File: src/rtl/ras_ctrl_if.sv
// Fetch-side bundle between the fetch pipeline, ras_ctrl and the return address stack.
// master = fetch/stack side, slave = ras_ctrl.
interface ras_ctrl_if #(
    parameter int ADDR_W = 32
);
    logic              fetch_valid;
    logic [ADDR_W-1:0] fetch_pc;
    logic              fetch_is_branch;
    logic              fetch_is_call;
    logic              fetch_is_return;
    logic              fetch_compressed;
    logic              fetch_ready;
    logic              retire_branch;
    logic              fetch_flush;
    logic              early_flush;
    logic              ras_push;
    logic              ras_pop;
    logic [ADDR_W-1:0] ras_new_addr;
    logic              ras_branch_fetched;
    logic              ras_branch_retired;
    logic [ADDR_W-1:0] ras_addr;
    logic [ADDR_W-1:0] ret_target;
    logic              ret_target_valid;

    modport master (
        output fetch_valid,
        output fetch_pc,
        output fetch_is_branch,
        output fetch_is_call,
        output fetch_is_return,
        output fetch_compressed,
        input  fetch_ready,
        output retire_branch,
        output fetch_flush,
        output early_flush,
        input  ras_push,
        input  ras_pop,
        input  ras_new_addr,
        input  ras_branch_fetched,
        input  ras_branch_retired,
        output ras_addr,
        input  ret_target,
        input  ret_target_valid
    );

    modport slave (
        input  fetch_valid,
        input  fetch_pc,
        input  fetch_is_branch,
        input  fetch_is_call,
        input  fetch_is_return,
        input  fetch_compressed,
        output fetch_ready,
        input  retire_branch,
        input  fetch_flush,
        input  early_flush,
        output ras_push,
        output ras_pop,
        output ras_new_addr,
        output ras_branch_fetched,
        output ras_branch_retired,
        input  ras_addr,
        output ret_target,
        output ret_target_valid
    );
endinterface

File: src/rtl/ras_ctrl.sv
// Return address stack fetch-side controller: push/pop decode, link address, in-flight branch count.
// Define RAS_COROUTINE_EN to let call+return in one instruction push and pop together.
module ras_ctrl #(
    parameter int MAX_OUTSTANDING = 8,
    parameter int ADDR_W          = 32
) (
    input  logic        clk,
    input  logic        rst_n,
    ras_ctrl_if.slave   bus
);
    localparam int CNT_W = $clog2(MAX_OUTSTANDING) + 1;
    localparam logic [CNT_W-1:0] CNT_MAX = CNT_W'(MAX_OUTSTANDING);
    localparam logic [0:0] ST_RUN  = 1'b0;
    localparam logic [0:0] ST_HOLD = 1'b1;

    logic [0:0]       r_state;
    logic [CNT_W-1:0] r_count;

    logic w_flush;
    logic w_run;
    logic w_full;
    logic w_ready;
    logic w_accept;
    logic w_retired;
    logic w_inc;
    logic w_pop_req;
    logic [ADDR_W-1:0] w_step;

    assign w_flush = bus.fetch_flush | bus.early_flush;
    assign w_run   = (r_state == ST_RUN);
    assign w_full  = (r_count == CNT_MAX);

    // A retirement that is dropped by a flush must not free a slot.
    assign w_retired = bus.retire_branch & (r_count != '0) & ~w_flush;

    // A full counter still admits a branch when a slot frees the same cycle.
    assign w_ready  = w_run & ~w_flush
                    & ~(bus.fetch_is_branch & w_full & ~w_retired);
    assign w_accept = bus.fetch_valid & w_ready;
    assign w_inc    = w_accept & bus.fetch_is_branch;

`ifdef RAS_COROUTINE_EN
    assign w_pop_req = bus.fetch_is_return;
`else
    assign w_pop_req = bus.fetch_is_return & ~bus.fetch_is_call;
`endif

    assign w_step = bus.fetch_compressed ? ADDR_W'(2) : ADDR_W'(4);

    assign bus.fetch_ready        = w_ready;
    assign bus.ras_push           = w_accept & bus.fetch_is_call;
    assign bus.ras_pop            = w_accept & w_pop_req;
    assign bus.ras_branch_fetched = w_inc;
    assign bus.ras_branch_retired = w_retired;
    assign bus.ras_new_addr       = bus.fetch_pc + w_step;
    assign bus.ret_target         = bus.ras_addr;
    assign bus.ret_target_valid   = w_run & bus.fetch_valid
                                  & w_pop_req & ~w_flush;

    always_ff @(posedge clk) begin
        if (!rst_n) begin
            r_state <= ST_RUN;
        end else begin
            unique case (r_state)
                ST_RUN:  r_state <= w_flush ? ST_HOLD : ST_RUN;
                ST_HOLD: r_state <= w_flush ? ST_HOLD : ST_RUN;
                default: r_state <= ST_RUN;
            endcase
        end
    end

    always_ff @(posedge clk) begin
        if (!rst_n) begin
            r_count <= '0;
        end else if (w_flush) begin
            r_count <= '0;
        end else begin
            unique case ({w_inc, w_retired})
                2'b10:   r_count <= r_count + 1'b1;
                2'b01:   r_count <= r_count - 1'b1;
                default: r_count <= r_count;
            endcase
        end
    end
endmodule

File: src/flat_wrapper.sv
// flat-port wrapper written by rule: the top's interface ports become plain ports
module ras_ctrl_flat 
#(
    parameter int MAX_OUTSTANDING = 8,
    parameter int ADDR_W          = 32
)
  (clk, rst_n, bus_fetch_valid, bus_fetch_pc, bus_fetch_is_branch, bus_fetch_is_call, bus_fetch_is_return, bus_fetch_compressed, bus_fetch_ready, bus_retire_branch, bus_fetch_flush, bus_early_flush, bus_ras_push, bus_ras_pop, bus_ras_new_addr, bus_ras_branch_fetched, bus_ras_branch_retired, bus_ras_addr, bus_ret_target, bus_ret_target_valid);
  ras_ctrl_if #(.ADDR_W(ADDR_W)) bus_i ();
  input  logic clk;
  input  logic rst_n;
  input wire logic [$bits(bus_i.fetch_valid)-1:0] bus_fetch_valid;
  input wire logic [$bits(bus_i.fetch_pc)-1:0] bus_fetch_pc;
  input wire logic [$bits(bus_i.fetch_is_branch)-1:0] bus_fetch_is_branch;
  input wire logic [$bits(bus_i.fetch_is_call)-1:0] bus_fetch_is_call;
  input wire logic [$bits(bus_i.fetch_is_return)-1:0] bus_fetch_is_return;
  input wire logic [$bits(bus_i.fetch_compressed)-1:0] bus_fetch_compressed;
  output wire logic [$bits(bus_i.fetch_ready)-1:0] bus_fetch_ready;
  input wire logic [$bits(bus_i.retire_branch)-1:0] bus_retire_branch;
  input wire logic [$bits(bus_i.fetch_flush)-1:0] bus_fetch_flush;
  input wire logic [$bits(bus_i.early_flush)-1:0] bus_early_flush;
  output wire logic [$bits(bus_i.ras_push)-1:0] bus_ras_push;
  output wire logic [$bits(bus_i.ras_pop)-1:0] bus_ras_pop;
  output wire logic [$bits(bus_i.ras_new_addr)-1:0] bus_ras_new_addr;
  output wire logic [$bits(bus_i.ras_branch_fetched)-1:0] bus_ras_branch_fetched;
  output wire logic [$bits(bus_i.ras_branch_retired)-1:0] bus_ras_branch_retired;
  input wire logic [$bits(bus_i.ras_addr)-1:0] bus_ras_addr;
  output wire logic [$bits(bus_i.ret_target)-1:0] bus_ret_target;
  output wire logic [$bits(bus_i.ret_target_valid)-1:0] bus_ret_target_valid;
  assign bus_i.fetch_valid = bus_fetch_valid;
  assign bus_i.fetch_pc = bus_fetch_pc;
  assign bus_i.fetch_is_branch = bus_fetch_is_branch;
  assign bus_i.fetch_is_call = bus_fetch_is_call;
  assign bus_i.fetch_is_return = bus_fetch_is_return;
  assign bus_i.fetch_compressed = bus_fetch_compressed;
  assign bus_fetch_ready = bus_i.fetch_ready;
  assign bus_i.retire_branch = bus_retire_branch;
  assign bus_i.fetch_flush = bus_fetch_flush;
  assign bus_i.early_flush = bus_early_flush;
  assign bus_ras_push = bus_i.ras_push;
  assign bus_ras_pop = bus_i.ras_pop;
  assign bus_ras_new_addr = bus_i.ras_new_addr;
  assign bus_ras_branch_fetched = bus_i.ras_branch_fetched;
  assign bus_ras_branch_retired = bus_i.ras_branch_retired;
  assign bus_i.ras_addr = bus_ras_addr;
  assign bus_ret_target = bus_i.ret_target;
  assign bus_ret_target_valid = bus_i.ret_target_valid;
  ras_ctrl #(.MAX_OUTSTANDING(MAX_OUTSTANDING), .ADDR_W(ADDR_W)) u_core (.clk(clk), .rst_n(rst_n), .bus(bus_i));
endmodule
File: config.mk
export PLATFORM = asap7
export DESIGN_NAME = ras_ctrl_flat
export DESIGN_NICKNAME = d
export VERILOG_FILES = /design/src/rtl/ras_ctrl_if.sv /design/src/rtl/ras_ctrl.sv /design/src/flat_wrapper.sv
export SDC_FILE = /design/constraint.sdc
export NUM_CORES = 1
export LEC_CHECK = 0
export ABC_AREA = 0
export BUFFER_PORTS_ARGS = -buffer_cell BUFx2_ASAP7_75t_R
export CAP_MARGIN = 20
export CORE_MARGIN = 1
export CORE_UTILIZATION = 41
export CORNER = BC
export DETAILED_ROUTE_END_ITERATION = 10
export GPL_ROUTABILITY_DRIVEN = 0
export GPL_TIMING_DRIVEN = 0
export PLACE_DENSITY = 0.91
export SKIP_LAST_GASP = 1
export SLEW_MARGIN = 20
export SYNTH_ARGS = -nofsm -noshare
export SYNTH_HDL_FRONTEND = slang
export SYNTH_SLANG_ARGS = --single-unit
File: constraint.sdc
# times in ps, capacitances in fF
create_clock -name clk -period 434 [get_ports clk]
set_input_delay 0 -clock clk [delete_from_list [all_inputs] [get_ports clk]]
set_output_delay 0 -clock clk [all_outputs]
set_load 10 [all_outputs]
=== Word level (Yosys, flattened, before mapping) ===
Cells that the tools add are included.

* Register bits after elaboration: 5
* Output and inout port bits: 70
* Logic and storage cells: 35

* $add $sub $neg: 3
* Equal/unequal tests: 3
* Muxes and demuxes: 3
* Bitwise operators: 21
* Reductions and logical operators: 3

{| class="wikitable"
|+ Operators with widths
! operator !! count
|-
| 32-bit adder || 1
|-
| 1-bit bitwise AND || 14
|-
| 4-bit one-hot mux with 2 select lines || 1
|-
| 1-bit inverter || 6
|-
| 4-bit by 1-bit adder with 4-bit output, second input constant || 1
|-
| 4-bit == test, second input constant || 1
|-
| 4-bit nonzero test || 1
|-
| 4-bit by 1-bit subtractor with 4-bit output, second input constant || 1
|-
| 3-bit two-way mux || 1
|-
| 2-bit by 1-bit == test with 1-bit output, second input constant || 1
|-
| 2-bit == test, second input constant || 1
|-
| 2-bit nonzero test || 1
|-
| 2-bit OR reduction || 1
|-
| 1-bit two-way mux || 1
|-
| 1-bit OR || 1
|}

=== Longest topological paths before layout ===
Gate-level depths: netlist of run 1.

* Word-level depth: 11
* Mapped depth: 10
* Gate-level depth less buffers: 9

=== Worst setup path after synthesis of run 1 ===
No wires, ideal clock.

* Path type: reg-to-reg
* From: reg u_core.r_count[0]
* To: reg u_core.r_count[2]
* Setup time: 11.2 ps
* Data arrival time: 214.7 ps
* Slack: 208.1 ps
* Cell stages (with the launch flop): 11
* Path through: DFFHQNx1 -> BUFx3 -> AND4x1 -> OR3x1 -> NOR2x1 -> FAx1 -> INVx1 -> OA31x2 -> NAND3x1 -> AO21x1 -> AOI21x1

* Longest elaborated chain between the ends: 11
* Elaborated cells on any way between the ends: 17

{| class="wikitable"
|+ Ends and longest elaborated chain
! item !! line !! RTL
|-
| start, declared || ras_ctrl.sv:17 || <nowiki>logic [CNT_W-1:0] r_count;</nowiki>
|-
| start signal, assigned || ras_ctrl.sv:79 || <nowiki>2'b10: r_count <= r_count + 1'b1;</nowiki>
|-
| start signal, assigned || ras_ctrl.sv:80 || <nowiki>2'b01: r_count <= r_count - 1'b1;</nowiki>
|-
| start signal, assigned || ras_ctrl.sv:81 || <nowiki>default: r_count <= r_count;</nowiki>
|-
| 4-bit nonzero test || ras_ctrl.sv:34 || <nowiki>assign w_retired = bus.retire_branch & (r_count != '0) & ~w_flush;</nowiki>
|-
| 1-bit bitwise AND (2 in a row) || ras_ctrl.sv:34 ||
|-
| 1-bit inverter || ras_ctrl.sv:38 || <nowiki>& ~(bus.fetch_is_branch & w_full & ~w_retired);</nowiki>
|-
| 1-bit bitwise AND || ras_ctrl.sv:38 ||
|-
| 1-bit inverter || ras_ctrl.sv:38 ||
|-
| 1-bit bitwise AND || ras_ctrl.sv:38 ||
|-
| 1-bit bitwise AND || ras_ctrl.sv:39 || <nowiki>assign w_accept = bus.fetch_valid & w_ready;</nowiki>
|-
| 1-bit bitwise AND || ras_ctrl.sv:40 || <nowiki>assign w_inc = w_accept & bus.fetch_is_branch;</nowiki>
|-
| 2-bit by 1-bit == test with 1-bit output or 2-bit == test (tied branches) || ras_ctrl.sv:78 || <nowiki>unique case ({w_inc, w_retired})</nowiki>
|-
| 4-bit one-hot mux with 2 select lines or 2-bit nonzero test (tied branches) || -- ||
|}

Several ways; a longest one is shown, not always the timed one.
A chain may end at the register's enable or synchronous reset.

=== Worst setup path after layout of run 1 ===
Ends and elaborated chain as after synthesis.

==> results.tsv, run 1 <==
metric	value	unit
status	completed	
yosysWarningCount	1	
dpl.hpwl	465	µm
first_pass_iters	4	
maxCapViolCount	0	
cp-start-kind	flop	
ant_nets	0	
synthArstFlopShare	0	
fmax	4230	MHz
syn_area	18.2	µm²
slew_violations	0	
slew_headroom	0.861	
hold_violations	0	
grt_pass1_vias	1928	
nets	354	
syn_inst	162	
required	451	ps
nFillCells	237	
io_buffer_count	110	
critPathMaxFanout	6	
tns	0	ps
drc	0	
drt_wl_total	499	µm
leakage	19.2	nW
die_y	8.67	µm
powerDensity	4900	nW/µm²
synthFlopType	DFFHQNx1	
syn_to_final_growth	54.1	%
setup_viol	0	
path_clk_slew	9	ps
ioPinCount	144	
mostFrequentLayoutCells	BUFx2, XOR2x2, AND3x1	
cp-end-kind	flop	
root_buffer	BUFx2	
worst_ir_drop_vdd	0.000842	V
worst_slew_pin_slew	44.6	ps
wl_per_cell	1.53	µm
crit_chain	BUFx3, AND4x1, OR3x1, NOR2x1, FAx1, INVx1, OA31x2, AO221x1, AOI21x1	
hold_class	input port to flop	
min_period	236	ps
grt_overflow	0	
cts_tree	built	
worstSetupPathType	flop to flop	
ys_types	28	
num_vias	1912	
dp_slack	194	ps
h-tree-depth	1	
synth_fp_nets	237	
finalWorstSetupSlack	198	ps
num_rows	24	
rsz0062_at_grt	no	
finalClockSkew	0.921	ps
antennaDiodeCount	0	
grt_pass1_wl	767	µm
crit_path_top_delay_cell	DFFHQNx1	
die_area	75.1	µm²
fp.dieW	8.67	µm
synth-seq-cells	5	
min_period_over_period	0.545	
syn-mean-instance-area	0.113	µm²
clk_latency	26	ps
clkSinkCount	5	
vias_per_cell	5.87	
critPathMaxStageDelay	35	ps
seq_area_frac_synth	0.0800	
cts_buffer_depth	2	
drive_above_1_share	0.723	
grt_use_total	0.0780	
cts_resized	0	
initial_core_util	0.427	
mostFrequentLayoutCell	BUFx2	
core_area	42.7	µm²
worstPathArrival	253	ps
drt_iter0_drc	29	
numCtsBuffers	3	
grt_max_degree	9	
[final timing paths]
kind / startpoint / to / slack [ps] / cells past startpoint
worst min-delay path: rst_n / u_core.r_state$_SDFF_PN0_ / 2 / 3
worst max register to register: u_core.r_count[0]$_SDFFE_PP0P_ / u_core.r_count[2]$_SDFFE_PP0P_ / 198 / 9
worst min register to register: u_core.r_count[3]$_SDFFE_PP0P_ / u_core.r_count[3]$_SDFFE_PP0P_ / 48 / 2
worst max-delay path: u_core.r_count[0]$_SDFFE_PP0P_ / u_core.r_count[2]$_SDFFE_PP0P_ / 198 / 9
[per-layer routing]
metal	track usage	vias up	wire (µm)
M2	0.136	902	157
M1	-	750	-
M3	0.147	186	208
M5	0.0583	0	62
M4	0.0432	74	71
M7	0	-	0
M6	0	0	0
[Yosys cell counts (all sizes together), types with 3 or more instances]
master  instances  area [µm²]
AND4           20        2.17
OR3             6       0.525
AND2            7       0.729
DFFHQN          5        1.46
BUF            37        2.86
XNOR2           9        1.44
XOR2           22        3.59
AOI21           4       0.467
OAI21           3       0.350
NOR2            3       0.262
INV             9       0.394
NAND2          10       0.875
AND3           14        1.22
[worst max-delay path, delay by kind of cell (launching register included)]
family / cells / cell delay, ps
AND/OR/NAND/NOR: 3 / 75
AO/OA/AOI/OAI: 3 / 55
flip-flops: 1 / 35
buffers and inverters: 2 / 31
adder cells (fa/ha/maj): 1 / 28
[report_power, final]
part	leakage, nW	switching, mW	internal (mW)
clock network	0.174	0.00727	0.0121
registers	0.816	0.000220	0.0177
logic	18.2	0.0651	0.0352
[sequential cells by signal (all words and copies together) (netlist names)]
name,cells
u_core.r_count,4
u_core.r_state,1
[area by class of cell]
cell class	instances	area [µm²]	area share
buffer	37	2.86	0.102
inverter	9	0.394	0.0140
timing repair buffer	112	8.16	0.291
multi-input combinational	111	13.5	0.481
clock buffer	4	0.292	0.0104
sequential	5	1.46	0.0519
tap	48	1.40	0.0498
[repair_timing]
action,CTS,global route
setup buffers,0,0
endpoints found under the hold margin,5,0
endpoints found under the setup margin,0,0
hold buffers,2,0
[per-stage QoR]
step / hold slack (ps) / instances / power, mW / area (µm²) / util
after global placement: 14.6 / 320 / 0.118 / 27.6 / 0.648
after CTS: 1.47 / 326 / 0.138 / 28.1 / 0.658
after detailed placement: 15.6 / 320 / 0.119 / 27.6 / 0.648
final: 1.95 / 326 / 0.138 / 28.1 / 0.658
after floorplan: -0.454 / 162 / 0.0887 / 18.2 / -
after global routing: 1.68 / 326 / 0.141 / 28.1 / 0.658
[kinds of logic (layout without fill, tap and decap cells)]
| family | Yosys count | in the layout | share of synthesized area |
|---|---|---|---|
| buf+inv | 46 | 162 | 0.178 |
| simple gates | 68 | 68 | 0.378 |
| flops | 5 | 5 | 0.0800 |
| xor+xnor | 31 | 31 | 0.276 |
| compound gates | 11 | 11 | 0.0760 |
| fa+ha+maj | 1 | 1 | 0.0112 |
(Power assumes the default switching activity.)
==> run 2: changes to the inputs <==
Settings changed: CORE_UTILIZATION 41 to 38, PLACE_DENSITY 0.91 to 0.86.
Clock period 434 ps to 220 ps, I/O delays scaled along.
==> run 2 against run 1 <==
  * Core utilization fell by 4.2 points
  * Total power rose by 99%
  * Sequential power rose by 97%
  * First-iteration DRC count fell by 34%
  * Fmax rose by 11%
  * Hold slack got worse by 1.3 ps
  * Non-clock buffer count rose by 3
  * Global-route usage fell by 0.14 points
  * Final area rose by 1.5%
  * Clock-buffer cell count did not move
  * Largest cell class unchanged
==> results.tsv, run 2 (same netlist as run 1, synthesis figures left out) <==
metric	value	unit	change
status	completed		
dp_slack	-11.1	ps	-205 ps
worst_slew_pin_slew	39.2	ps	-5.38 ps
clk_latency	27	ps	about the same
drt-m2-wl	158	µm	+0.64%
fmax	4680	MHz	+11%
fp.dieW	8.93	µm	+3.0%
cts_buffer_depth	2		unchanged
powerDensity	9600	nW/µm²	+96%
worst_ir_drop_vdd	0.00120	V	+42%
path_clk_slew	10	ps	about the same
h-tree-depth	1		unchanged
nets	357		+0.85%
drt_wl_total	514	µm	+3.0%
hold_start	rst_n		
drive_above_1_share	0.737		+0.0136
mostFrequentLayoutCell	BUFx2		
core_area	46.3	µm²	+8.4%
leakage	19.8	nW	+2.8%
rr_startpoint	u_core.r_count[0]$_SDFFE_PP0P_		
worstPathArrival	231	ps	-22 ps
slew_headroom	0.878		+0.0168
finalWorstSetupSlack	6.10	ps	-192 ps
dpl.hpwl	469	µm	+0.92%
multi_input_area	13.6	µm²	+0.54%
largest_reg_flops	4		unchanged
dr_wl_m3	220	µm	+5.8%
min_period	214	ps	-22.5 ps
cp-end-kind	flop		
grt_overflow	0		unchanged
die_area	79.7	µm²	+6.0%
drc	0		unchanged
top_register	u_core.r_count		
io_buffer_count	110		unchanged
ff_latch_area	1.47	µm²	+1.0%
clkSinkCount	5		unchanged
root_buffer	BUFx2		
rsz0062_at_grt	no		
num_rows	25		+4.2%
slew_violations	0		unchanged
ioPinCount	144		unchanged
grt_pass1_wl	796	µm	+3.8%
num_vias	1931		+0.99%
wl_per_cell	1.55	µm	+1.5%
cp-start-kind	flop		
nFillCells	257		+8.4%
min_period_over_period	0.972		+0.428
top_regs	u_core.r_count: 4 flops, u_core.r_state: 1 flops		
grt_max_degree	9		unchanged
die_y	8.93	µm	+3.0%
initial_core_util	0.394		-0.0332
grt_pass1_vias	1977		+2.5%
syn_to_final_growth	56.3	%	
worstSetupPathType	flop to flop		
cts_tree	built		
first_pass_iters	4		unchanged
wl_m4	75	µm	+5.6%
stdcell_count	331		+1.5%
fin_hold_ws	0.648	ps	-1.30 ps
grt_use_total	0.0766		-0.00143
maxCapViolCount	0		unchanged
mostFrequentLayoutCells	BUFx2, XOR2x2, AND3x1		
setup_viol	0		unchanged
place_inst	322		+0.63%
finalClockSkew	1.29	ps	+0.373 ps
vias_per_cell	5.83		-0.53%
hold_class	input port to flop		
hold_violations	0		unchanged
required	237	ps	-213 ps
final_util	0.615		-0.0424
drt_iter0_drc	19		-34%
numCtsBuffers	3		unchanged
critPathLaunch	u_core.r_count[0]$_SDFFE_PP0P_		
critPathMaxFanout	6		unchanged
antennaDiodeCount	0		unchanged
ant_nets	0		unchanged
run 2: final timing paths:
kind                                                  endpoint  slack [ps]  depth (start not counted)
worst max-delay path            u_core.r_count[2]$_SDFFE_PP0P_           6                         10
worst min-delay path                 u_core.r_state$_SDFF_PN0_         0.6                          3
worst max register to register  u_core.r_count[2]$_SDFFE_PP0P_           6                         10
worst min register to register  u_core.r_count[3]$_SDFFE_PP0P_          52                          2
run 2: cell type report:
class,instances,share of cell area
buffer,37,0.100
clock buffer,4,0.0102
inverter,9,0.0138
tap,50,0.0512
timing repair buffer,115,0.296
multi-input combinational,111,0.477
sequential,5,0.0517
run 2: routing by layer:
layer	vias up	global-route usage	part of all wire
M7	-	0	0
M6	0	0	0
M5	0	0.0500	0.12
M4	74	0.0393	0.15
M3	185	0.148	0.43
M2	916	0.139	0.31
M1	756	-	-
run 2: per-stage QoR:
stage / instance area, µm² / total power [mW] / setup TNS, ps
global route: 28.5 / 0.279 / 0
finish: 28.5 / 0.274 / 0
CTS: 28.2 / 0.274 / 0
floorplan: 18.3 / 0.175 / 0
global placement: 27.8 / 0.233 / -7.80
detailed placement: 27.8 / 0.234 / -11.1
run 2: power breakdown:
part           total [mW]  internal, mW  switching (mW)  leakage (nW)
Combinational       0.198        0.0696           0.129          18.7
Sequential         0.0353        0.0348        0.000431         0.861
Clock              0.0402        0.0239          0.0163         0.174
run 2: worst max-delay path: stages (launching register included):
cell,delay [ps]
DFFHQNx1,34
BUFx3,19
AND4x1,16
OR3x2,28
NOR2x2,14
FAx1,21
INVx1,13
OA31x2,24
NAND3x1,8
AO21x1,18
AOI21x1,8
run 2: what timing repair did:
action / in CTS / in global routing
setup buffers: 0 / 3
resized for setup: 2 / 0
setup endpoints to repair: 1 / 1
pin swaps: 1 / 2
hold buffers: 2 / 0
hold endpoints to repair: 5 / 0
gates cloned: 0 / 0
==> run 3: changes to the inputs <==
Clock period 220 ps to 230 ps, I/O delays scaled along.
==> run 3 against run 2 <==
  * Die area did not move
  * Clock power fell by 5.2%
  * Setup slack improved by 2.7 ps
  * Final cell count decreased by 0.91%
  * Flip-flop and latch count is the same
  * Hold slack better by 1.2 ps
  * Sequential share of layout area barely moved
  * Critical endpoint unchanged
  * Largest power group unchanged
==> results.tsv, run 3 (same netlist as run 1, synthesis figures left out) <==
metric	value	unit	change
syn_to_final_growth	54.8	%	
final_util	0.609		-0.00598
setup_viol	0		unchanged
antennaDiodeCount	0		unchanged
drc	0		unchanged
grt_pass1_wl	769	µm	-3.4%
maxCapViolCount	0		unchanged
top_register	u_core.r_count		
finalClockSkew	1.10	ps	-0.197 ps
mostFrequentLayoutCells	BUFx2, XOR2x2, AND3x1		
grt_use_total	0.0742		-0.00239
drt_iter0_drc	24		+5
root_buffer	BUFx2		
leakage	19.3	nW	-2.3%
cts_buffer_depth	2		unchanged
critPathMaxFanout	6		unchanged
numCtsBuffers	3		unchanged
grt_overflow	0		unchanged
ff2ff_path_depth	10		unchanged
worst_ir_drop_vdd	0.00147	V	+23%
stdcell_count	328		-0.91%
die_y	8.93	µm	unchanged
r2r_slack	9	ps	+3 ps
path_clk_slew	10	ps	about the same
num_rows	25		unchanged
worstPathArrival	238	ps	+7 ps
fin_area	28.2	µm²	-0.97%
drt_wl_total	501	µm	-2.5%
clk_latency	27	ps	about the same
num_vias	1901		-1.6%
tns	0	ps	unchanged
top_regs	u_core.r_count: 4 flops, u_core.r_state: 1 flops		
fp.dieW	8.93	µm	unchanged
cts_tree	built		
core_area	46.3	µm²	unchanged
powerDensity	9260	nW/µm²	-3.6%
fmax	4520	MHz	-3.3%
worstHoldPathCells	3		unchanged
grt_max_degree	9		unchanged
min_period_over_period	0.962		-0.0105
min_period	221	ps	+7.32 ps
hold_violations	0		unchanged
mostFrequentLayoutCell	BUFx2		
die_area	79.7	µm²	unchanged
io_buffer_count	110		unchanged
grt_pass1_vias	1941		-1.8%
ant_nets	0		unchanged
clkSinkCount	5		unchanged
required	247	ps	+10 ps
status	completed		
dpl.hpwl	459	µm	-2.2%
h-tree-depth	1		unchanged
cp-end-kind	flop		
wl_per_cell	1.53	µm	-1.6%
drive_above_1_share	0.730		-0.00644
slew_violations	0		unchanged
vias_per_cell	5.80		-0.65%
place_inst	322		unchanged
initial_core_util	0.394		unchanged
worst_slew_pin_slew	38.2	ps	-0.964 ps
hold_class	input port to flop		
nets	354		-0.84%
place_area	27.7	µm²	-0.21%
first_pass_iters	2		-2
slew_headroom	0.881		+0.00301
rsz0062_at_grt	no		
cp-start-kind	flop		
worstSetupPathType	flop to flop		
largest_reg_flops	4		unchanged
ioPinCount	144		unchanged
run 3: cell types whose count changed in the layout (fill, tap and decap cells not counted):
cell,previous run,this run
BUFx3,4,1
DFFHQNx1,4,5
DFFHQNx2,1,0
run 3: repair_timing:
item	4_1_cts	5_1_grt
gates resized for setup	1	1
hold endpoints to repair	5	0
endpoints found under the setup margin	1	1
setup buffers	0	0
hold buffers	2	0
run 3: path summary, 6_finish.rpt:
| check | start | endpoint |
|---|---|---|
| max | u_core.r_count[0]$_SDFFE_PP0P_ | u_core.r_count[2]$_SDFFE_PP0P_ |
| min reg2reg | u_core.r_count[3]$_SDFFE_PP0P_ | u_core.r_count[3]$_SDFFE_PP0P_ |
| max reg2reg | u_core.r_count[0]$_SDFFE_PP0P_ | u_core.r_count[2]$_SDFFE_PP0P_ |
| min | rst_n | u_core.r_state$_SDFF_PN0_ |
run 3: report_power, final:
group | switching (mW) | total, mW | internal, mW
Combinational | 0.123 | 0.189 | 0.0665
Clock | 0.0153 | 0.0381 | 0.0228
Sequential | 0.000392 | 0.0337 | 0.0333
run 3: layer usage:
metal	vias to the layer above	track usage	routed length, µm
M2	881	0.129	142
M7	-	0	0
M1	749	-	-
M6	0	0	0
M3	195	0.134	201
M5	0	0.0571	66
M4	76	0.0488	91
run 3: critical path, stage by stage, from the launching register on:
cell and delay, ps:
DFFHQNx1 34, BUFx3 19, AND4x1 18, OR3x2 31
NOR2x2 16, FAx1 20, INVx1 13, OA31x2 24
NAND3x1 8, AO21x1 18, AOI21x1 8
run 3: layout make-up:
class	instances	area [µm²]
inverters	9	0.394
well taps	50	1.46
plain buffers	37	2.86
fillers	270	18.1
clock buffers	4	0.292
flip-flops and latches	5	1.46
repair buffers	112	8.16
multi-input cells	111	13.6
run 3: stage by stage:
stage / total power, mW / hold slack, ps / setup slack [ps]
after floorplan: 0.167 / -0.454 / 4.10
after global routing: 0.267 / 1.79 / 0.471
after CTS: 0.262 / 0.376 / 2.35
after global placement: 0.223 / 14.7 / -5.10
after detailed placement: 0.224 / 14.8 / -10.0
final: 0.261 / 1.85 / 8.78
